This run uses the IHP SG13G2 PDK with a modified .lib file. The gates' delay, capacitance and power values were changed, so the results differ from those of the original IHP SG13G2. The other PDK files (.lef, .gds, wire RC) are unchanged.

### src/rtl/m_led_pwm_pkg.sv
// Shared definitions for the LED PWM stage.
// Provides the channel count, the default PWM width, the per-channel fade
// state type and a counter-width helper used to size the free-running dividers.
package m_led_pwm_pkg;

    localparam int unsigned NUM_CH       = 4;
    localparam int unsigned PWM_BITS_DEF = 8;

    typedef enum logic [1:0] {
        ST_IDLE = 2'd0,
        ST_UP   = 2'd1,
        ST_DOWN = 2'd2
    } ch_state_e;

    // Width needed to count 0..n-1, never less than one bit.
    function automatic int unsigned cnt_width(input int unsigned n);
        return (n > 1) ? $clog2(n) : 1;
    endfunction

endpackage

### src/rtl/m_led_pwm_ch.sv
// One LED channel: brightness level register, fade state and PWM comparator.
// Ports:
//   w_clk, w_rst     clock and synchronous active-high reset
//   w_pat            requested on/off for this LED
//   w_duty           brightness that applies from the current boundary on
//   w_cnt            shared PWM counter
//   w_period_end     last cycle of a PWM period (level update point)
//   w_fade_step      period end on which a fading level may move by one
//   w_fade_en        1 = ramp toward target, 0 = jump to target
//   w_led            registered PWM output
module m_led_pwm_ch
    import m_led_pwm_pkg::*;
#(
    parameter int unsigned PWM_BITS = PWM_BITS_DEF
) (
    input  logic                w_clk,
    input  logic                w_rst,
    input  logic                w_pat,
    input  logic [PWM_BITS-1:0] w_duty,
    input  logic [PWM_BITS-1:0] w_cnt,
    input  logic                w_period_end,
    input  logic                w_fade_step,
    input  logic                w_fade_en,
    output logic                w_led
);

    localparam logic [PWM_BITS-1:0] ONE = PWM_BITS'(1);

    logic [PWM_BITS-1:0] r_lvl;
    logic [PWM_BITS-1:0] w_lvl_nxt;
    logic [PWM_BITS-1:0] w_tgt;
    ch_state_e           r_state;
    ch_state_e           w_state_nxt;
    logic                r_led;

    always_ff @(posedge w_clk) begin
        if (w_rst) begin
            r_lvl   <= '0;
            r_state <= ST_IDLE;
            r_led   <= 1'b0;
        end else begin
            r_lvl   <= w_lvl_nxt;
            r_state <= w_state_nxt;
            r_led   <= (r_lvl > w_cnt);
        end
    end

    // Direction is recomputed from level vs. target on every step, so a
    // reversed pattern or new duty simply turns the ramp around in place.
    always_comb begin
        w_tgt       = w_pat ? w_duty : '0;
        w_lvl_nxt   = r_lvl;
        w_state_nxt = r_state;
        if (w_period_end) begin
            if (!w_fade_en) begin
                w_lvl_nxt   = w_tgt;
                w_state_nxt = ST_IDLE;
            end else if (w_fade_step) begin
                if (r_lvl < w_tgt) begin
                    w_lvl_nxt   = r_lvl + ONE;
                    w_state_nxt = (w_lvl_nxt == w_tgt) ? ST_IDLE : ST_UP;
                end else if (r_lvl > w_tgt) begin
                    w_lvl_nxt   = r_lvl - ONE;
                    w_state_nxt = (w_lvl_nxt == w_tgt) ? ST_IDLE : ST_DOWN;
                end else begin
                    w_state_nxt = ST_IDLE;
                end
            end
        end
    end

    assign w_led = r_led;

endmodule

### src/rtl/m_led_pwm.sv
// Four-channel LED brightness stage with glitch-free PWM and optional fading.
// Ports:
//   w_clk, w_rst   clock and synchronous active-high reset
//   w_pat          requested on/off pattern, one bit per LED
//   w_duty         global brightness, captured on w_duty_we
//   w_duty_we      single-cycle write strobe for w_duty
//   w_fade_en      1 = ramp levels, 0 = jump levels
//   w_led          registered PWM outputs
module m_led_pwm
    import m_led_pwm_pkg::*;
#(
    parameter int unsigned PRESCALE     = 100,
    parameter int unsigned PWM_BITS     = PWM_BITS_DEF,
    parameter int unsigned FADE_PERIODS = 4,
    parameter int unsigned DUTY_INIT    = 128
) (
    input  logic                w_clk,
    input  logic                w_rst,
    input  logic [NUM_CH-1:0]   w_pat,
    input  logic [PWM_BITS-1:0] w_duty,
    input  logic                w_duty_we,
    input  logic                w_fade_en,
    output logic [NUM_CH-1:0]   w_led
);

    localparam int unsigned PRE_W  = cnt_width(PRESCALE);
    localparam int unsigned FDIV_W = cnt_width(FADE_PERIODS);

    localparam logic [PRE_W-1:0]    PRE_MAX  = PRE_W'(PRESCALE - 1);
    localparam logic [FDIV_W-1:0]   FDIV_MAX = FDIV_W'(FADE_PERIODS - 1);
    localparam logic [PWM_BITS-1:0] DUTY_RST = PWM_BITS'(DUTY_INIT);

    logic [PRE_W-1:0]    r_pre;
    logic [PWM_BITS-1:0] r_cnt;
    logic [FDIV_W-1:0]   r_fdiv;
    logic [PWM_BITS-1:0] r_duty;
    logic [PWM_BITS-1:0] r_duty_pend;
    logic [PWM_BITS-1:0] w_duty_cur;
    logic                w_tick;
    logic                w_period_end;
    logic                w_fade_step;

    assign w_tick       = (r_pre == PRE_MAX);
    assign w_period_end = w_tick && (r_cnt == '1);
    assign w_fade_step  = w_period_end && (r_fdiv == FDIV_MAX);

    // At a boundary the channels must see the duty that takes effect there,
    // which is the pending value r_duty is about to load.
    assign w_duty_cur = w_period_end ? r_duty_pend : r_duty;

    always_ff @(posedge w_clk) begin
        if (w_rst) begin
            r_pre       <= '0;
            r_cnt       <= '0;
            r_fdiv      <= '0;
            r_duty      <= DUTY_RST;
            r_duty_pend <= DUTY_RST;
        end else begin
            r_pre <= w_tick ? '0 : r_pre + PRE_W'(1);
            if (w_tick) begin
                r_cnt <= r_cnt + PWM_BITS'(1);
            end
            if (w_period_end) begin
                r_fdiv <= (r_fdiv == FDIV_MAX) ? '0 : r_fdiv + FDIV_W'(1);
                r_duty <= r_duty_pend;
            end
            if (w_duty_we) begin
                r_duty_pend <= w_duty;
            end
        end
    end

    for (genvar g = 0; g < NUM_CH; g++) begin : g_ch
        m_led_pwm_ch #(
            .PWM_BITS(PWM_BITS)
        ) u_ch (
            .w_clk       (w_clk),
            .w_rst       (w_rst),
            .w_pat       (w_pat[g]),
            .w_duty      (w_duty_cur),
            .w_cnt       (r_cnt),
            .w_period_end(w_period_end),
            .w_fade_step (w_fade_step),
            .w_fade_en   (w_fade_en),
            .w_led       (w_led[g])
        );
    end

endmodule
### config.mk
export PLATFORM = ihp-sg13g2
export DESIGN_NAME = m_led_pwm
export DESIGN_NICKNAME = d
export VERILOG_FILES = /design/src/rtl/m_led_pwm_pkg.sv /design/src/rtl/m_led_pwm_ch.sv /design/src/rtl/m_led_pwm.sv
export SDC_FILE = /design/constraint.sdc
export NUM_CORES = 1
export LEC_CHECK = 0
export ABC_AREA = 1
export BUFFER_PORTS_ARGS = -buffer_cell sg13g2_buf_2
export CELL_PAD_IN_SITES_DETAIL_PLACEMENT = 0
export CELL_PAD_IN_SITES_GLOBAL_PLACEMENT = 2
export CORE_ASPECT_RATIO = 0.75
export CORE_MARGIN = 18
export CORE_UTILIZATION = 30
export CTS_BUF_LIST = sg13g2_buf_4
export DETAILED_ROUTE_END_ITERATION = 6
export LIB_FILES = /design/modified/sg13g2_stdcell_typ_1p20V_25C.lib
export PLACE_DENSITY = 0.64
export SKIP_LAST_GASP = 1
export SYNTH_ARGS = -nofsm -noshare
export SYNTH_HDL_FRONTEND = slang
export SYNTH_HIERARCHICAL = 1
export SYNTH_SLANG_ARGS = --single-unit
### constraint.sdc
create_clock -name w_clk -period 2.6 [get_ports w_clk]
set_input_delay 0.39 -clock w_clk [delete_from_list [all_inputs] [get_ports w_clk]]
set_output_delay 0.39 -clock w_clk [all_outputs]
set_load 0.02 [all_outputs]
### ihp-sg13g2_excerpts/config.mk
# Excerpt of ihp-sg13g2/config.mk
# A value set with ?= is a default, which the design's own settings replace.
export DONT_USE_CELLS += \
sg13g2_lgcp_1 \
sg13g2_sighold \
sg13g2_slgcp_1 \
sg13g2_dfrbp_2
export IO_PLACER_V ?= Metal2
export IO_PLACER_H ?= Metal3
export MIN_ROUTING_LAYER    ?= Metal2
export MAX_ROUTING_LAYER    ?= Metal5
### ihp-sg13g2_excerpts/tech.lef
# Excerpt of ihp-sg13g2/lef/sg13g2_tech.lef
LAYER Metal1
  TYPE ROUTING ;
  DIRECTION HORIZONTAL ;
  PITCH 0.42 ;
  WIDTH 0.16 ;
END Metal1
LAYER Metal2
  TYPE ROUTING ;
  DIRECTION VERTICAL ;
  PITCH 0.48 ;
  WIDTH 0.20 ;
END Metal2
LAYER Metal3
  TYPE ROUTING ;
  DIRECTION HORIZONTAL ;
  PITCH 0.42 ;
  WIDTH 0.20 ;
END Metal3
LAYER Metal4
  TYPE ROUTING ;
  DIRECTION VERTICAL ;
  PITCH 0.48 ;
  WIDTH 0.20 ;
END Metal4
LAYER Metal5
  TYPE ROUTING ;
  DIRECTION HORIZONTAL ;
  PITCH 0.42 ;
  WIDTH 0.20 ;
END Metal5
# Excerpt of ihp-sg13g2/lef/sg13g2_stdcell.lef
SITE CoreSite
  CLASS CORE ;
  SIZE 0.48 BY 3.78 ;
END CoreSite
### ihp-sg13g2_excerpts/setRC.tcl
# Excerpt of ihp-sg13g2/setRC.tcl
# Resistance in kohm and capacitance in pF, per um of wire. Final timing uses extracted values instead.
set_layer_rc -layer Metal2 -resistance 2.53519E-03 -capacitance 1.69121E-04
set_layer_rc -layer Metal3 -resistance 1.54329E-03 -capacitance 1.82832E-04
set_layer_rc -layer Metal4 -resistance 6.31424E-04 -capacitance 1.66454E-04
set_layer_rc -layer Metal5 -resistance 6.84051E-04 -capacitance 8.57431E-05
set_wire_rc -signal -resistance 2.07259E-03 -capacitance 1.73072E-04
set_wire_rc -clock -resistance 2.48603E-03 -capacitance 1.44812E-04
### ihp-sg13g2_excerpts/modified/cells.lib
/* modified .lib: these are not the original PDK's values */
/* Excerpt of the modified library that the flow read. Cells: for some kinds of gate, the type with
   the most total area after synthesis (run 1). It also covers part of the worst setup path after
   layout (run 1). Some of that path's arcs have their delay table, with only the index points near
   the path's slews and loads. Further tables are examples, with their first few index points only.
   Other cells, attributes and tables are omitted. */
/* /design/modified/sg13g2_stdcell_typ_1p20V_25C.lib (modified) */
library (sg13g2_stdcell_typ_1p20V_25C) {
  delay_model : table_lookup;
  capacitive_load_unit (1,pf);
  leakage_power_unit : "1pW";
  time_unit : "1ns";
  voltage_unit : "1V";
  nom_voltage : 1.2;
  power_lut_template (POWER_7x7ds1) {
    variable_1 : input_transition_time;
    variable_2 : total_output_net_capacitance;
  }
  lu_table_template (TIMING_DELAY_7x7ds1) {
    variable_1 : input_net_transition;
    variable_2 : total_output_net_capacitance;
  }
  power_lut_template (passive_POWER_7x1ds1) {
    variable_1 : input_transition_time;
  }
  cell (sg13g2_a21oi_1) {
    area : 9.072;
    cell_leakage_power : 65.2519;
    pin (Y) {
      direction : "output";
      function : "!((A1*A2)+B1)";
      internal_power () {
        related_pin : "B1";
        rise_power (POWER_7x7ds1) {
          index_1 ("0.0186, 0.0966, 0.174");
          index_2 ("0.001, 0.0234");
          values ( \
            "0.00194021, 0.00232732", \
            "0.00188878, 0.00211201", \
            "0.00202201, 0.00204578" \
          );
        }
      }
    }
    pin (A1) {
      direction : "input";
      capacitance : 0.00286322;
    }
    pin (A2) {
      direction : "input";
      capacitance : 0.00289702;
    }
    pin (B1) {
      direction : "input";
      capacitance : 0.00273438;
    }
  }
  cell (sg13g2_a21oi_2) {
    area : 14.5152;
    pin (Y) {
      direction : "output";
      function : "!((A1*A2)+B1)";
      timing () {
        related_pin : "A2";
        timing_sense : negative_unate;
        timing_type : combinational;
        cell_rise (TIMING_DELAY_7x7ds1) {
          index_1 ("0.0186, 0.0966, 0.174");
          index_2 ("0.001, 0.0468, 0.078");
          values ( \
            "0.0397764, 0.144864, 0.215321", \
            "0.0612679, 0.170708, 0.241264", \
            "0.0737374, 0.192419, 0.263697" \
          );
        }
      }
    }
    pin (A1) {
      direction : "input";
      capacitance : 0.00552239;
    }
    pin (A2) {
      direction : "input";
      capacitance : 0.00577627;
    }
    pin (B1) {
      direction : "input";
      capacitance : 0.0053581;
    }
  }
  cell (sg13g2_buf_16) {
    area : 45.36;
    cell_leakage_power : 678.841;
    pin (X) {
      direction : "output";
      function : "A";
    }
    pin (A) {
      direction : "input";
      capacitance : 0.0163679;
    }
  }
  cell (sg13g2_buf_2) {
    area : 9.072;
    pin (X) {
      direction : "output";
      function : "A";
      timing () {
        related_pin : "A";
        timing_sense : positive_unate;
        timing_type : combinational;
        cell_fall (TIMING_DELAY_7x7ds1) {
          index_1 ("0.0186, 0.0966");
          index_2 ("0.001, 0.0468, 0.078, 0.1296");
          values ( \
            "0.0671525, 0.134825, 0.173477, 0.236704", \
            "0.107062, 0.176164, 0.214909, 0.278098" \
          );
        }
      }
    }
    pin (A) {
      direction : "input";
      capacitance : 0.00251449;
    }
  }
  cell (sg13g2_dfrbpq_1) {
    area : 48.9888;
    cell_leakage_power : 347.151;
    pin (Q) {
      direction : "output";
      function : "IQ";
    }
    pin (CLK) {
      direction : "input";
      capacitance : 0.00238192;
      internal_power () {
        rise_power (passive_POWER_7x1ds1) {
          index_1 ("0.0186, 0.0966, 0.174");
          values ( \
            "0.0082851, 0.00799537, 0.00801517" \
          );
        }
      }
    }
    pin (D) {
      direction : "input";
      capacitance : 0.00122087;
    }
    pin (RESET_B) {
      direction : "input";
      capacitance : 0.00437453;
    }
    ff (IQ,IQN) {
      clear : "RESET_B'";
      clocked_on : "CLK";
      next_state : "D";
    }
  }
  cell (sg13g2_dfrbpq_2) {
    area : 50.8032;
    pin (Q) {
      direction : "output";
      function : "IQ";
      timing () {
        related_pin : "CLK";
        timing_sense : non_unate;
        timing_type : rising_edge;
        cell_rise (TIMING_DELAY_7x7ds1) {
          index_1 ("0.0186, 0.0966, 0.174");
          index_2 ("0.001, 0.0468");
          values ( \
            "0.190926, 0.272739", \
            "0.233732, 0.315535", \
            "0.263015, 0.3448" \
          );
        }
      }
    }
    pin (CLK) {
      direction : "input";
      capacitance : 0.00238999;
    }
    pin (D) {
      direction : "input";
      capacitance : 0.00122402;
    }
    pin (RESET_B) {
      direction : "input";
      capacitance : 0.00441242;
    }
    ff (IQ,IQN) {
      clear : "RESET_B'";
      clocked_on : "CLK";
      next_state : "D";
    }
  }
  cell (sg13g2_inv_1) {
    area : 5.4432;
    cell_leakage_power : 27.7214;
    pin (Y) {
      direction : "output";
      function : "!(A)";
      timing () {
        related_pin : "A";
        timing_sense : negative_unate;
        timing_type : combinational;
        cell_rise (TIMING_DELAY_7x7ds1) {
          index_1 ("0.0186, 0.0966");
          index_2 ("0.001, 0.0234");
          values ( \
            "0.0170687, 0.0704644", \
            "0.0330617, 0.105725" \
          );
        }
      }
    }
    pin (A) {
      direction : "input";
      capacitance : 0.00318287;
    }
  }
  cell (sg13g2_nand2_1) {
    area : 7.2576;
    cell_leakage_power : 38.9979;
    pin (Y) {
      direction : "output";
      function : "!(A*B)";
      internal_power () {
        related_pin : "B";
        rise_power (POWER_7x7ds1) {
          index_1 ("0.0186, 0.0966");
          index_2 ("0.001, 0.0234");
          values ( \
            "0.00184142, 0.0019807", \
            "0.00169741, 0.0018522" \
          );
        }
      }
    }
    pin (A) {
      direction : "input";
      capacitance : 0.00297251;
    }
    pin (B) {
      direction : "input";
      capacitance : 0.00306746;
    }
  }
  cell (sg13g2_nand2_2) {
    area : 10.8864;
    pin (Y) {
      direction : "output";
      function : "!(A*B)";
      timing () {
        related_pin : "A";
        timing_sense : negative_unate;
        timing_type : combinational;
        cell_rise (TIMING_DELAY_7x7ds1) {
          index_1 ("0.0186, 0.0966");
          index_2 ("0.001, 0.0468, 0.078");
          values ( \
            "0.0184003, 0.0780238, 0.117059", \
            "0.0350747, 0.116417, 0.156807" \
          );
        }
        cell_fall (TIMING_DELAY_7x7ds1) {
          index_1 ("0.0186, 0.0966");
          index_2 ("0.001, 0.0468");
          values ( \
            "0.0249831, 0.115638", \
            "0.0437978, 0.152897" \
          );
        }
      }
    }
    pin (A) {
      direction : "input";
      capacitance : 0.00575937;
    }
    pin (B) {
      direction : "input";
      capacitance : 0.00588452;
    }
  }
  cell (sg13g2_nor2_1) {
    area : 7.2576;
    cell_leakage_power : 61.3634;
    pin (Y) {
      direction : "output";
      function : "!(A+B)";
      timing () {
        related_pin : "B";
        timing_sense : negative_unate;
        timing_type : combinational;
        cell_rise (TIMING_DELAY_7x7ds1) {
          index_1 ("0.0186, 0.0966");
          index_2 ("0.001, 0.0234, 0.039");
          values ( \
            "0.034026, 0.161169, 0.247658", \
            "0.0559856, 0.19506, 0.281646" \
          );
        }
      }
    }
    pin (A) {
      direction : "input";
      capacitance : 0.00218929;
    }
    pin (B) {
      direction : "input";
      capacitance : 0.00210172;
    }
  }
  cell (sg13g2_o21ai_1) {
    area : 9.072;
    cell_leakage_power : 94.98;
    pin (Y) {
      direction : "output";
      function : "!((A1+A2)*B1)";
      timing () {
        related_pin : "A1";
        timing_sense : negative_unate;
        timing_type : combinational;
        cell_rise (TIMING_DELAY_7x7ds1) {
          index_1 ("0.0186, 0.0966");
          index_2 ("0.001, 0.0234");
          values ( \
            "0.0601573, 0.201264", \
            "0.0858135, 0.230429" \
          );
        }
      }
    }
    pin (A1) {
      direction : "input";
      capacitance : 0.00293325;
    }
    pin (A2) {
      direction : "input";
      capacitance : 0.00290632;
    }
    pin (B1) {
      direction : "input";
      capacitance : 0.00279238;
    }
  }
  cell (sg13g2_or2_1) {
    area : 9.072;
    cell_leakage_power : 72.3838;
    pin (X) {
      direction : "output";
      function : "(A+B)";
      timing () {
        related_pin : "A";
        timing_sense : positive_unate;
        timing_type : combinational;
        cell_rise (TIMING_DELAY_7x7ds1) {
          index_1 ("0.0186, 0.0966, 0.174");
          index_2 ("0.001, 0.0234, 0.039");
          values ( \
            "0.062567, 0.135799, 0.184009", \
            "0.103819, 0.177631, 0.225901", \
            "0.130422, 0.205199, 0.253423" \
          );
        }
      }
    }
    pin (A) {
      direction : "input";
      capacitance : 0.00271563;
    }
    pin (B) {
      direction : "input";
      capacitance : 0.00252683;
    }
  }
  cell (sg13g2_tiehi) {
    area : 7.2576;
    cell_leakage_power : 44.1302;
    pin (L_HI) {
      direction : "output";
      function : "1";
    }
  }
  cell (sg13g2_xnor2_1) {
    area : 14.5152;
    cell_leakage_power : 124.651;
    pin (Y) {
      direction : "output";
      function : "!(A^B)";
      timing () {
        related_pin : "A";
        timing_sense : non_unate;
        timing_type : combinational;
        cell_rise (TIMING_DELAY_7x7ds1) {
          index_1 ("0.0186, 0.0966");
          index_2 ("0.001, 0.0234, 0.039");
          values ( \
            "0.0451488, 0.154724, 0.229368", \
            "0.0680084, 0.181424, 0.25637" \
          );
        }
      }
    }
    pin (A) {
      direction : "input";
      capacitance : 0.00539692;
    }
    pin (B) {
      direction : "input";
      capacitance : 0.00488478;
    }
  }
}
# results with the modified .lib
Yosys cells after proc, flatten, opt, wreduce, memory -nomap -nowiden
Index checks and enable logic that the tools add are counted.

cells by class
  add/sub/neg operators = 11
  order comparisons = 12
  eq/ne operators = 8
  mux-type cells = 22
  reduce and logical (&&, ||, !) cells = 7

operator list
  kind                   number
  $mux W8                21
  $gt A8 B8 Y1           8
  $add A8 B1 Y8 const B  5
  $lt A8 B8 Y1           4
  $sub A8 B1 Y8 const B  4
  $ne A3 B1 Y1 const B   4
  $reduce_and A3 Y1      4
  $eq A8 B8 Y1 const B   1
  $add A7 B1 Y7 const B  1
  $eq A7 B7 Y1 const B   1
  $add A2 B1 Y2 const B  1
  $eq A2 B2 Y1 const B   1
  $logic_and A1 B1 Y1    2
  $mux W2                1
  $ne A2 B1 Y1 const B   1
  $reduce_or A2 Y1       1

word-level totals
  bits in registers = 69
  bits of input ports = 16
  output and inout bits = 4
  word-level logic and storage cells = 73

Depth between registers and ports, before layout
Gate-level depths: netlist (run 1).

  word-level depth = 9
  depth in mapped cells = 29
  gate-level depth less buffers = 28

Hierarchy
The synthesis (run 1) kept the hierarchy.

by module, submodules not included
  module        times used  cells each  area an instance (µm²)  seq. area each (µm²)
  m_led_pwm_ch  4           165         1,966.7                 440.9
  m_led_pwm     1           182         2,834.1                 1,616.6

Worst setup path before layout (run 1)
OpenSTA, ideal clock, no wires.

  path type = reg2reg
  start = reg r_cnt[4]
  end = reg g_ch[0].u_ch.r_lvl[7]
  setup time = 0.138 ns
  arrival time = 2.002 ns
  required time = 2.462 ns
  slack = 0.461 ns
  cell stages (with the launch flop) = 28
  buffers on the path = 1
  period minus slack after synthesis = 2.139 ns
  cells stage by stage = dfrbpq_1 nor2b_2 inv_1 nor2_1 nand2_2 nor2b_2 nand2_2 nand2_1 nand2_1 nand2_1 nor2_1 nor2_1 nand3_1 nor2b_2 nand2_2 nand2_2 buf_8 xnor2_1 nand2_2 nand2_2 nand2_2 a21oi_2 a21oi_2 inv_1 nand2b_2 nand2_2 nand2_2 a21oi_2

on the way
  cells in the longest elaborated chain, start to end = 8
  elaborated cells on any way between the ends = 13
  classes of those cells = order compare (2); eq/ne (3); mux (5); reduce/logical (3)

ends and longest elaborated chain
  what                      RTL line            source
  start: declaration        m_led_pwm.sv:34     logic [PWM_BITS-1:0] r_cnt;
  start signal: assignment  m_led_pwm.sv:61     r_cnt <= r_cnt + PWM_BITS'(1);
  $eq A8 B8 Y1 (*)          m_led_pwm.sv:44     assign w_period_end = w_tick && (r_cnt == '1);
  $logic_and A1 B1 Y1 (*)   m_led_pwm.sv:44
  $mux W8 (*)               -
  net w_duty_cur[5]         m_led_pwm.sv:38     logic [PWM_BITS-1:0] w_duty_cur;
  $mux W8 (*)               m_led_pwm_ch.sv:51  w_tgt = w_pat ? w_duty : '0;
  $lt A8 B8 Y1              m_led_pwm_ch.sv:59  if (r_lvl < w_tgt) begin
  $mux W8                   m_led_pwm_ch.sv:59
  $mux W8                   m_led_pwm_ch.sv:58  end else if (w_fade_step) begin
  $mux W8                   m_led_pwm_ch.sv:55  if (!w_fade_en) begin
  end signal: assignment    m_led_pwm_ch.sv:42  r_lvl <= w_lvl_nxt;
  end: declaration          m_led_pwm_ch.sv:29  logic [PWM_BITS-1:0] r_lvl;

Mark *: on every way through the listed nets, which the timed path passes. The rest lies on a longest branch. The select of a mux whose other input is x is not followed.
A chain may end at the register's enable or synchronous reset.

Worst setup path in the final report (run 1)
  start = reg r_cnt[3]
  end = reg g_ch[2].u_ch.r_lvl[7]

on the way
  cells in the longest elaborated chain, start to end = 8
  elaborated cells on any way between the ends = 13
  classes of those cells = order compare (2); eq/ne (3); mux (5); reduce/logical (3)

ends and longest elaborated chain
  what                     RTL line
  $eq A8 B8 Y1 (*)         m_led_pwm.sv:44
  $logic_and A1 B1 Y1 (*)  m_led_pwm.sv:44
  $mux W8 (*)              -
  net w_duty_cur[7]        m_led_pwm.sv:38
  $mux W8 (*)              m_led_pwm_ch.sv:51
  $lt A8 B8 Y1             m_led_pwm_ch.sv:59
  $mux W8                  m_led_pwm_ch.sv:59
  $mux W8                  m_led_pwm_ch.sv:58
  $mux W8                  m_led_pwm_ch.sv:55
  end signal: assignment   m_led_pwm_ch.sv:42
  end: declaration         m_led_pwm_ch.sv:29

Marks and branches as above.

Cells and area after synthesis (run 1), for the excerpt's cell types
cells by type
  cell type                      number  area of all instances (µm²)
  dfrbpq_1                       69      3,380.2
  a21oi_1                        118     1,070.5
  nand2_1                        123     892.7
  a21oi_2                        44      638.7
  inv_1                          107     582.4
  nor2_1                         76      551.6
  o21ai_1                        44      399.2
  buf_16                         8       362.9
  nand2_2                        33      359.3
  xnor2_1                        24      348.4
  or2_1                          4       36.3
  tiehi                          5       36.3
  types not in the excerpt (16)  187     2,042.7
  total                          842     10,701.0

Cell delays on the worst setup path of the routed design (run 1)
Extracted parasitics: loads include the wires, and delays are computed at the effective capacitance, not at the whole load.

launch
  path type = reg2reg
  clock arrival at the launching flip-flop = 0.3261 ns

arc by arc
  cell type      pins      edges         input wire delay (ns)  input slew (ns)  load capacitance (pF)  arc delay (ns)
  dfrbpq_2       CLK -> Q  rise -> rise  0.0000                 0.0534           0.0294                 0.2607
  nand2_1        B -> Y    rise -> fall  0.0001                 0.0806           0.0046                 0.0639
  nor2b_2        A -> Y    fall -> rise  0.0000                 0.0388           0.0073                 0.0530
  inv_1          A -> Y    rise -> fall  0.0000                 0.0477           0.0030                 0.0272
  nor2_1         B -> Y    fall -> rise  0.0000                 0.0175           0.0094                 0.0815
  nand2_2        A -> Y    rise -> fall  0.0001                 0.0928           0.0080                 0.0595
  nor2b_2        A -> Y    fall -> rise  0.0000                 0.0429           0.0261                 0.1093
  nand2_2        B -> Y    rise -> fall  0.0005                 0.1186           0.0262                 0.1133
  buf_2          A -> X    fall -> fall  0.0002                 0.0864           0.0247                 0.1373
  nand2_2        A -> Y    fall -> rise  0.0003                 0.0559           0.0094                 0.0392
  nand2_1        A -> Y    rise -> fall  0.0001                 0.0315           0.0085                 0.0597
  buf_2          A -> X    fall -> fall  0.0001                 0.0543           0.0501                 0.1566
  (+5 left out)  -         -             -                      -                -                      -
  nand2_1        A -> Y    rise -> fall  0.0002                 0.0812           0.0104                 0.0847
  a21oi_2        A2 -> Y   fall -> rise  0.0000                 0.0711           0.0134                 0.0834
  nand2_2        A -> Y    rise -> fall  0.0001                 0.0644           0.0062                 0.0476
  nand2_2        A -> Y    fall -> rise  0.0000                 0.0378           0.0201                 0.0494
  nand2_2        A -> Y    rise -> fall  0.0002                 0.0512           0.0069                 0.0455
  a21oi_2        A1 -> Y   fall -> rise  0.0001                 0.0433           0.0061                 0.0514
  a21oi_2        A1 -> Y   rise -> fall  0.0001                 0.0465           0.0084                 0.0487
  inv_1          A -> Y    fall -> rise  0.0000                 0.0412           0.0064                 0.0358
  nand2b_2       B -> Y    rise -> fall  0.0001                 0.0306           0.0062                 0.0383
  nand2_2        B -> Y    fall -> rise  0.0000                 0.0309           0.0075                 0.0343
  nand2_2        A -> Y    rise -> fall  0.0001                 0.0272           0.0062                 0.0376
  a21oi_2        A1 -> Y   fall -> rise  0.0000                 0.0342           0.0019                 0.0391

at the end point
  arrival time = 2.5462 ns
  required time = 2.7917 ns
  slack = 0.2456 ns

# results with the modified .lib
==> results.cfg, run 1 <==
[status]
status = finished, violations left
failed_checks = max-fanout violations

[critical_path]
slowest_delay_ns = 0.26
path_class = reg2reg
timing.critical_path.to_type = flop
worstPathMaxFanout = 7
required_ns = 2.79
cp_slowest_cell = sg13g2_dfrbpq_2
startpoint_type = flop
critical-path-top-cell-by-count = sg13g2_nand2_2
timing.critical_path.arrival_ns = 2.55

[power_and_ir_drop]
power_frac_seq = 0.626
switching_fraction_of_total_power = 0.215
power.density_cell_area_nw_per_um2 = 149
p_sw_uw = 372
vdd.ir_drop.worst_mv = 5.01
power.static_leakage_nw = 1120
power.share.combinational = 0.072
power.clock.fraction = 0.302
internal-power_mw = 1.36
report.power.total_mw = 1.73

[place]
dpl_worst_slack_ns = 0.0284
weighted_congestion_reported_at_the_end_of_routability_driven_placement = 0.447
place_hpwl_um = 18000
place.port_buffers = 19
numPlacedInstances = 950

[synthesis]
yosysSeqAreaShare = 0.316
syn-mean-instance-area_um2 = 12.7
yosys.area.top_type = sg13g2_dfrbpq_1
yosys_warnings = 7
syn_area_um2 = 10700
synth_cell_types = 28
postSynthRegisterBits = 69
synth_top_cells_by_area = sg13g2_dfrbpq_1 (32%), sg13g2_a21oi_1 (10%), sg13g2_nand2_1 (8.3%), sg13g2_a21oi_2 (6.0%), sg13g2_inv_1 (5.4%)
synth_top_area_frac = 0.316
synthesis.instances = 842
yosys_most_used_dff = sg13g2_dfrbpq_1

[clock_network]
insertion_delay_ns = 0.33
cts_inserted_buffers = 17
ctsHoldBuffers = 0
tritoncts = built
cts_max_level = 4
cts_num_sinks = 69
clk_pin_slew_ns = 0.05
cts-root-to-sink-buffers = 2
cts_root_buf = sg13g2_buf_4

[timing]
slew_viol_final = 0
layout_min_cycle_time_ns = 2.35
worst_slew_margin_relative_to_its_limit = 0.860
final-setup-viol-count = 0
fin_setup_tns_ns = 0
setup_slack_ns = 0.246
layout_worst_path_cycle_share = 0.906
final_hold_fails = 0
rsz0062_at_grt = true
fin_skew_ns = 0.00903
tightestPinTransition_ns = 0.350
clock.fmax_mhz = 425
number_of_max_fanout_violations_in_the_final_report = 1

[finish]
layout_commonest_cell = sg13g2_nand2_1
num-fill-cells = 2458
mostFrequentLayoutCells = sg13g2_nand2_1 (119), sg13g2_inv_1 (118), sg13g2_a21oi_1 (118), sg13g2_nor2_1 (75), sg13g2_tiehi (69)
finish.cell_count_without_fillers = 992
finish.utilization = 0.329
finalNetCount = 999
drive_gt1_frac = 0.165
synthToLayoutAreaGrowth_pct = 8.80
num_antenna_cells = 0

[routing]
route.detailed.drc = 0
drtPass1Iterations = 4
route.vias.total = 5496
drt_first_iter_violations = 208
route.detailed.wl_per_inst_um = 23.2
postRouteWirelength_um = 23000
final_antenna_net_count = 0
detail_route.vias_per_cell = 5.54

[floorplanning]
io-pin-count = 20
start_util = 0.303
fp.dieW_um = 254
core-area_um2 = 35300
design.die.area_um2 = 50700
chipHeight_um = 200
well_tap_count = 0
row_count = 43

[grt]
groute.usage.overall = 0.0628
first_global_vias = 5857
grt_overflow_total = 0
global_route_wire_length_before_repair_um = 36800
grt_start_max_net_pins = 17
grt_antenna_before_repair = 0

[worst_hold_path]
min-delay-path-class = in2reg

[job]
max-cap-violations = 0
## layout make-up
cell class / count / area, um^2 / share of cell area
clock buffers: 17 / 247 / 0.0212
clock inverters: 11 / 59.9 / 0.00514
inverters: 110 / 604 / 0.0519
multi-input cells: 628 / 6090 / 0.523
flip-flops and latches: 69 / 3390 / 0.291
tie cells: 69 / 501 / 0.0430
repair buffers: 88 / 751 / 0.0645
## synthesized netlist by cell type, types with 4 or more instances
| library cell | number |
|---|---|
| sg13g2_buf_1 | 17 |
| sg13g2_xnor2_1 | 24 |
| sg13g2_a221oi_1 | 16 |
| sg13g2_nor3_1 | 12 |
| sg13g2_nor2b_2 | 6 |
| sg13g2_nand4_1 | 8 |
| sg13g2_nand3_1 | 34 |
| sg13g2_nand2b_2 | 4 |
| sg13g2_a21o_1 | 4 |
| sg13g2_nor2_1 | 76 |
| sg13g2_nand2b_1 | 17 |
| sg13g2_a21oi_2 | 44 |
| sg13g2_o21ai_1 | 44 |
| sg13g2_a22oi_1 | 8 |
| sg13g2_nand2_2 | 33 |
| sg13g2_tiehi | 5 |
| sg13g2_nor2_2 | 8 |
| sg13g2_buf_8 | 5 |
| sg13g2_a21oi_1 | 118 |
| sg13g2_or2_1 | 4 |
| sg13g2_nand2_1 | 123 |
| sg13g2_nor3_2 | 4 |
| sg13g2_nor2b_1 | 24 |
| sg13g2_buf_16 | 8 |
| sg13g2_dfrbpq_1 | 69 |
| sg13g2_inv_1 | 107 |
| sg13g2_xor2_1 | 17 |
## critical path: cells and delay by family, from the launching register on
kind | cells | cell delay [ns]
AOI/OAI and AO/OA | 4 | 0.22
and+or+nand+nor | 20 | 1.37
buffers and inverters | 4 | 0.37
DFF | 1 | 0.26
## power by group through the flow
stage,Combinational [mW],Sequential [mW],Clock [mW]
floorplan,0.116,1.10,0
global placement,0.125,1.10,0
detailed placement,0.124,1.10,0
CTS,0.125,1.08,0.550
global route,0.144,1.08,0.606
finish,0.125,1.08,0.522
## per-layer routing
layer / share of wire / wire length (um) / global-route usage / vias to the layer above
Metal1: - / - / - / 3029
Metal5: 0 / 0 / 0 / -
Metal2: 0.50 / 11600 / 0.138 / 2443
Metal4: 0.0033 / 77 / 0 / 0
Metal3: 0.49 / 11400 / 0.115 / 24
## sequential cells by signal, summed over array words and instances, names as in the netlist
| name | flops |
|---|---|
| g_ch.u_ch/r_lvl | 32 |
| r_cnt | 8 |
| r_duty | 8 |
| r_duty_pend | 8 |
| r_pre | 7 |
| g_ch.u_ch/w_led | 4 |
| r_fdiv | 2 |
## path summary, 6_finish.rpt
check / end / start / cells after the start / slack [ns]
max: g_ch[2].u_ch/r_lvl[7]$_SDFFE_PP0P_ / r_cnt[3]$_SDFFE_PP0P_ / 28 / 0.25
min: r_duty_pend[0]$_SDFFE_PP0P_ / w_duty[0] / 3 / 0.22
max reg2reg: g_ch[2].u_ch/r_lvl[7]$_SDFFE_PP0P_ / r_cnt[3]$_SDFFE_PP0P_ / 28 / 0.25
min reg2reg: r_pre[0]$_SDFF_PP0_ / r_pre[0]$_SDFF_PP0_ / 1 / 0.31
## kinds of logic (layout without fill, tap and decap cells)
| family | count (synthesis) | count (layout) | share of synthesized area |
|---|---|---|---|
| simple gates | 353 | 353 | 0.281 |
| buf+inv | 140 | 226 | 0.113 |
| flops | 69 | 69 | 0.316 |
| compound gates | 234 | 234 | 0.232 |
| other cells | 5 | 69 | 0.00339 |
| xor+xnor | 41 | 41 | 0.0556 |
## through the flow
step | cell area [um^2] | hold WS, ns
2_1_floorplan | 11200 | 0.280
3_3_place_gp | 11200 | 0.294
3_5_place_dp | 11200 | 0.300
4_1_cts | 11500 | 0.187
5_1_grt | 11600 | 0.169
6_report | 11600 | 0.216
## timing repair
action                                  CTS  global route
resized for setup                         0            15
setup buffers                             0            14
endpoints found under the setup margin    0            19
Note: power is estimated with default switching activity, not from simulation.
==> inputs of run 2 (changes only) <==
- PLACE_DENSITY: 0.64 -> 0.65
- SYNTH_HIERARCHICAL: 1 -> not set
# results with the modified .lib
==> results.cfg, run 2 <==
[status]
status = finished, violations left
failed_checks = max-fanout violations

[routing]
final_antenna_net_count = 0
drt_first_iter_violations = 186
metal4_wire_len_um = 225
metal3WireLength_um = 12300
route.detailed.drc = 0
route.detailed.wl_per_inst_um = 25.4
detail_route.vias_per_cell = 5.72
route.vias.total = 5573
postRouteWirelength_um = 24800
metal2Wirelength_um = 12200
drtPass1Iterations = 4

[timing]
slew_viol_final = 0
whs_ns = 0.200
layout_worst_path_cycle_share = 0.928
fin_skew_ns = 0.0162
worst_slew_margin_relative_to_its_limit = 0.889
final_hold_fails = 0
setup_slack_ns = 0.186
fin_setup_tns_ns = 0
layout_min_cycle_time_ns = 2.41
clock.fmax_mhz = 414
tightestPinTransition_ns = 0.278
final-setup-viol-count = 0
number_of_max_fanout_violations_in_the_final_report = 1

[synthesis]
synth_top_cells_by_area = sg13g2_dfrbpq_1 (33%), sg13g2_a21oi_1 (9.2%), sg13g2_nand2_1 (8.4%), sg13g2_nor2_1 (5.3%), sg13g2_nand2_2 (5.1%)
synthTopCellsByCount = sg13g2_nand2_1 (119), sg13g2_a21oi_1 (104), sg13g2_inv_1 (91), sg13g2_nor2_1 (75), sg13g2_dfrbpq_1 (69)
most_common_cell_in_the_netlist = sg13g2_nand2_1
syn_area_um2 = 10200
postSynthRegisterBits = 69
yosys.area.top_type = sg13g2_dfrbpq_1
yosysSeqAreaShare = 0.330
synth_top_area_frac = 0.330
synth_cell_types = 32
synthesis.instances = 818
yosys_warnings = 1
syn-mean-instance-area_um2 = 12.5
yosys_most_used_dff = sg13g2_dfrbpq_1

[grt]
groute.usage.overall = 0.0671
grt_antenna_before_repair = 0
grt_overflow_total = 0
global_route_wire_length_before_repair_um = 37400
grt_start_max_net_pins = 17
first_global_vias = 5571

[floorplanning]
well_tap_count = 0
start_util = 0.303
design.die.area_um2 = 48800
fp.dieW_um = 249
io-pin-count = 20
row_count = 42
core-area_um2 = 33800
chipHeight_um = 196

[finish]
largest_register = g_ch.u_ch.r_lvl
number_of_flip_flops_under_the_largest_register_name = 32
finish.cell_count_without_fillers = 975
num_antenna_cells = 0
finalNetCount = 982
synthToLayoutAreaGrowth_pct = 12.7
layout_commonest_cell = sg13g2_nand2_1
drive_gt1_frac = 0.172
mostFrequentLayoutCells = sg13g2_nand2_1 (115), sg13g2_inv_1 (101), sg13g2_a21oi_1 (97), sg13g2_nor2_1 (70), sg13g2_tiehi (69)

[critical_path]
timing.critical_path.arrival_ns = 2.61
critical-path-top-cell-by-count = sg13g2_nand2_2
worstPathMaxFanout = 7
slowest_delay_ns = 0.24
timing.rr.end = g_ch[1].u_ch.r_lvl[7]$_SDFFE_PP0P_
path_class = reg2reg
timing.critical_path.to_type = flop
cp_slowest_cell = sg13g2_dfrbpq_1
r2r_slack_ns = 0.19
r2r_cells = 30
timing.rr.start = r_pre[0]$_SDFF_PP0_
required_ns = 2.79
startpoint_type = flop

[power_and_ir_drop]
power.static_leakage_nw = 1050
report.power.total_mw = 1.74
vdd.ir_drop.worst_mv = 4.28
power.density_cell_area_nw_per_um2 = 151

[job]
max-cap-violations = 0

[worst_hold_path]
hold_path.startpoint = w_duty_we
min-delay-path-class = in2reg
holdPathStages = 2
hold_end = r_duty_pend[4]$_SDFFE_PP0P_

[clock_network]
cts_max_level = 4
cts_inserted_buffers = 17
cts_num_sinks = 69
insertion_delay_ns = 0.33
tritoncts = built
cts_root_buf = sg13g2_buf_4
cts-root-to-sink-buffers = 2
clk_pin_slew_ns = 0.05
ctsHoldBuffers = 0

[place]
numPlacedInstances = 915
dpl_worst_slack_ns = -0.100
place.port_buffers = 19
weighted_congestion_reported_at_the_end_of_routability_driven_placement = 0.444
place_hpwl_um = 18900
run 2: cell count changes after synthesis, sizes merged, moves of 12 or more:
cell   change
buf       +15
nand3     +12
a21oi     -33
inv       -16
xor2      -16
nor2b     -22
run 2: cells by family after synthesis:
group	synth area share
flip-flops	0.330
AO/OA/AOI/OAI	0.220
other	0.000709
AND/OR/NAND/NOR	0.297
buffers and inverters	0.104
XOR/XNOR	0.0482
run 2: worst max path at each step:
stage | startpoint | to | slack (ns) | depth (start not counted)
global route | r_pre[0]$_SDFF_PP0_ | g_ch[1].u_ch.r_lvl[6]$_SDFFE_PP0P_ | -0.009 | 29
floorplan | r_cnt[1]$_SDFFE_PP0P_ | g_ch[1].u_ch.r_lvl[6]$_SDFFE_PP0P_ | 0.50 | 26
global placement | r_pre[0]$_SDFF_PP0_ | g_ch[1].u_ch.r_lvl[6]$_SDFFE_PP0P_ | -0.13 | 21
CTS | r_pre[0]$_SDFF_PP0_ | g_ch[3].u_ch.r_lvl[7]$_SDFFE_PP0P_ | 0.001 | 23
finish | r_pre[0]$_SDFF_PP0_ | g_ch[1].u_ch.r_lvl[7]$_SDFFE_PP0P_ | 0.19 | 30
detailed placement | r_pre[0]$_SDFF_PP0_ | g_ch[1].u_ch.r_lvl[6]$_SDFFE_PP0P_ | -0.10 | 21
run 2: where the power goes:
part / internal (mW) / total [mW] / switching, mW
Sequential: 1.08 / 1.08 / 0.00454
Combinational: 0.0428 / 0.132 / 0.0890
Clock: 0.239 / 0.523 / 0.282
run 2: cell type report:
cell class / count / area (um^2)
repair buffers: 106 / 953
clock buffers: 17 / 247
tie cells: 69 / 501
clock inverters: 11 / 59.9
inverters: 94 / 533
fillers: 2327 / 22200
multi-input cells: 609 / 5860
flip-flops and latches: 69 / 3390
run 2: metal layers:
metal / vias up / GRT usage / share of wire
Metal5: - / 0 / 0.00012
Metal4: 2 / 0.000620 / 0.0091
Metal3: 50 / 0.125 / 0.50
Metal2: 2528 / 0.145 / 0.49
Metal1: 2993 / - / -
run 2: timing repair:
action                                  in CTS  in global routing
pin swaps                                    0                 22
endpoints found under the setup margin       6                 27
setup buffers                                0                 34
resized for setup                            2                 34
run 2: critical path, delay by kind of cell, from the launching register on:
kind            cells  cell delay (ns)
compound gates      5             0.34
buf+inv             6             0.52
flops               1             0.24
simple gates       19             1.18
run 2: metrics by stage:
step	instance area, um^2	utilization
after floorplan	10700	-
after global placement	10800	0.320
after detailed placement	10800	0.320
after CTS	11100	0.329
after global routing	11500	0.342
final	11500	0.342
==> inputs of run 3 (changes only) <==
- CORE_ASPECT_RATIO: 0.75 -> not set
- GPL_TIMING_DRIVEN: not set -> 0
# results with the modified .lib
==> results.cfg, run 3 (synthesis results as in run 2) <==
[status]
status = finished, violations left
failed_checks = max-fanout violations

[finish]
synthToLayoutAreaGrowth_pct = 21.9
layout_commonest_cell = sg13g2_buf_1
num-fill-cells = 2280
finish.utilization = 0.373
number_of_flip_flops_under_the_largest_register_name = 32
drive_gt1_frac = 0.215
num_antenna_cells = 0
finalNetCount = 1045
mostFrequentLayoutCells = sg13g2_buf_1 (106), sg13g2_nand2_1 (99), sg13g2_inv_1 (99), sg13g2_a21oi_1 (91), sg13g2_tiehi (69)
largest_register = g_ch.u_ch.r_lvl
final_design_area_no_fill_um2 = 12500

[critical_path]
timing.critical_path.to_type = flop
required_ns = 2.79
timing.critical_path.arrival_ns = 2.72
path_class = reg2reg
r2r_slack_ns = 0.07
timing.rr.end = g_ch[2].u_ch.r_lvl[5]$_SDFFE_PP0P_
worstPathMaxFanout = 5
r2r_cells = 26
timing.rr.start = r_cnt[1]$_SDFFE_PP0P_
startpoint_type = flop

[place]
place.port_buffers = 15
weighted_congestion_reported_at_the_end_of_routability_driven_placement = 0.475
dpl_worst_slack_ns = -0.543
place_hpwl_um = 21500
dpl_cell_area_um2 = 11100

[grt]
groute.usage.overall = 0.0776
grt_antenna_before_repair = 0
grt_overflow_total = 0
first_global_vias = 5774
global_route_wire_length_before_repair_um = 41200
grt_start_max_net_pins = 17

[worst_hold_path]
hold_end = r_duty_pend[1]$_SDFFE_PP0P_
holdPathStages = 3
hold_path.startpoint = w_duty[1]
min-delay-path-class = in2reg

[routing]
route.vias.total = 6075
postRouteWirelength_um = 28500
metal2Wirelength_um = 14400
drtPass1Iterations = 4
route.detailed.wl_per_inst_um = 27.5
top_signal_layer_used = Metal4
final_antenna_net_count = 0
metal3WireLength_um = 13200
detail_route.vias_per_cell = 5.85
drt_first_iter_violations = 306
metal4_wire_len_um = 979
route.detailed.drc = 0

[job]
max-cap-violations = 0

[timing]
whs_ns = 0.217
clock.fmax_mhz = 396
number_of_max_fanout_violations_in_the_final_report = 1
rsz0062_at_grt = true
layout_min_cycle_time_ns = 2.53
worst_slew_margin_relative_to_its_limit = 0.852
slew_viol_final = 0
fin_skew_ns = 0.0142
setup_slack_ns = 0.0717
final_hold_fails = 0
final-setup-viol-count = 0
tightestPinTransition_ns = 0.370
layout_worst_path_cycle_share = 0.972

[clock_network]
tritoncts = built
insertion_delay_ns = 0.34
ctsHoldBuffers = 0
cts_inserted_buffers = 17
clk_pin_slew_ns = 0.05
cts_root_buf = sg13g2_buf_4
cts_num_sinks = 69
cts-root-to-sink-buffers = 2
cts_max_level = 4

[power_and_ir_drop]
power.static_leakage_nw = 995
power.density_cell_area_nw_per_um2 = 143
report.power.total_mw = 1.79
vdd.ir_drop.worst_mv = 2.65

[floorplanning]
well_tap_count = 0
row_count = 48
io-pin-count = 20
core-area_um2 = 33400
fp.dieW_um = 221
chipHeight_um = 221
start_util = 0.306
design.die.area_um2 = 48700
[run 3: cell types whose count changed in the layout (fill, tap and decap cells not counted), sizes merged]
cell | previous run | this run
buf | 123 | 186
[run 3: critical path, stage by stage (launching register included)]
cell,delay (ns)
sg13g2_dfrbpq_2,0.23
sg13g2_buf_8,0.08
sg13g2_nand2_2,0.05
sg13g2_nor3_2,0.09
sg13g2_nand3_1,0.10
sg13g2_nor3_2,0.12
sg13g2_buf_2,0.13
sg13g2_buf_1,0.08
sg13g2_nand3_1,0.10
sg13g2_nand2_2,0.14
sg13g2_buf_8,0.13
sg13g2_nand2_2,0.05
sg13g2_nand2_2,0.03
sg13g2_nand2_2,0.07
sg13g2_nor3_2,0.13
sg13g2_nand2_2,0.09
sg13g2_buf_8,0.10
sg13g2_nand3_1,0.05
sg13g2_a21oi_2,0.07
sg13g2_a21oi_2,0.07
sg13g2_nand2_2,0.05
sg13g2_nand2_2,0.04
sg13g2_a21oi_2,0.06
sg13g2_and2_1,0.09
sg13g2_o21ai_1,0.08
sg13g2_nand3_1,0.09
sg13g2_a21oi_1,0.07
[run 3: area by class of cell]
type	count	area, um^2	share of cell area
buffer	41	443	0.0355
clock buffer	17	247	0.0198
clock inverter	11	59.9	0.00480
inverter	94	544	0.0436
multi-input combinational	609	5980	0.479
sequential	69	3390	0.271
tie	69	501	0.0401
timing repair buffer	128	1320	0.105
[run 3: worst max path at each step]
stage	start	end	slack (ns)	cells after the start
finish	r_cnt[1]$_SDFFE_PP0P_	g_ch[2].u_ch.r_lvl[5]$_SDFFE_PP0P_	0.07	26
global route	r_cnt[1]$_SDFFE_PP0P_	g_ch[2].u_ch.r_lvl[5]$_SDFFE_PP0P_	-0.11	26
CTS	r_cnt[3]$_SDFFE_PP0P_	g_ch[0].u_ch.r_lvl[7]$_SDFFE_PP0P_	0.002	30
detailed placement	r_pre[0]$_SDFF_PP0_	g_ch[1].u_ch.r_lvl[6]$_SDFFE_PP0P_	-0.54	30
global placement	r_cnt[6]$_SDFFE_PP0P_	g_ch[3].u_ch.r_lvl[6]$_SDFFE_PP0P_	-0.07	20
floorplan	r_cnt[1]$_SDFFE_PP0P_	g_ch[1].u_ch.r_lvl[6]$_SDFFE_PP0P_	0.50	26
[run 3: timing repair]
item                                    in CTS  in global routing
gates resized for setup                     33                 61
endpoints found under the setup margin      28                 28
pin swaps                                   15                 47
setup buffers                               29                 59
[run 3: metal layers]
layer,GRT usage,vias up
Metal1,-,3118
Metal2,0.184,2820
Metal3,0.130,137
Metal4,0.00118,0
Metal5,0,-
[run 3: where the power goes]
part	total [mW]	switching [mW]	internal, mW
sequential	1.08	0.00394	1.08
clock	0.537	0.297	0.240
combinational	0.170	0.109	0.0609
total	1.79	0.410	1.38
[run 3: through the flow]
stage | cells | TNS (ns)
floorplan | 886 | 0
global placement | 901 | -0.451
detailed placement | 928 | -9.91
CTS | 985 | 0
global route | 1038 | -0.860
finish | 1038 | 0
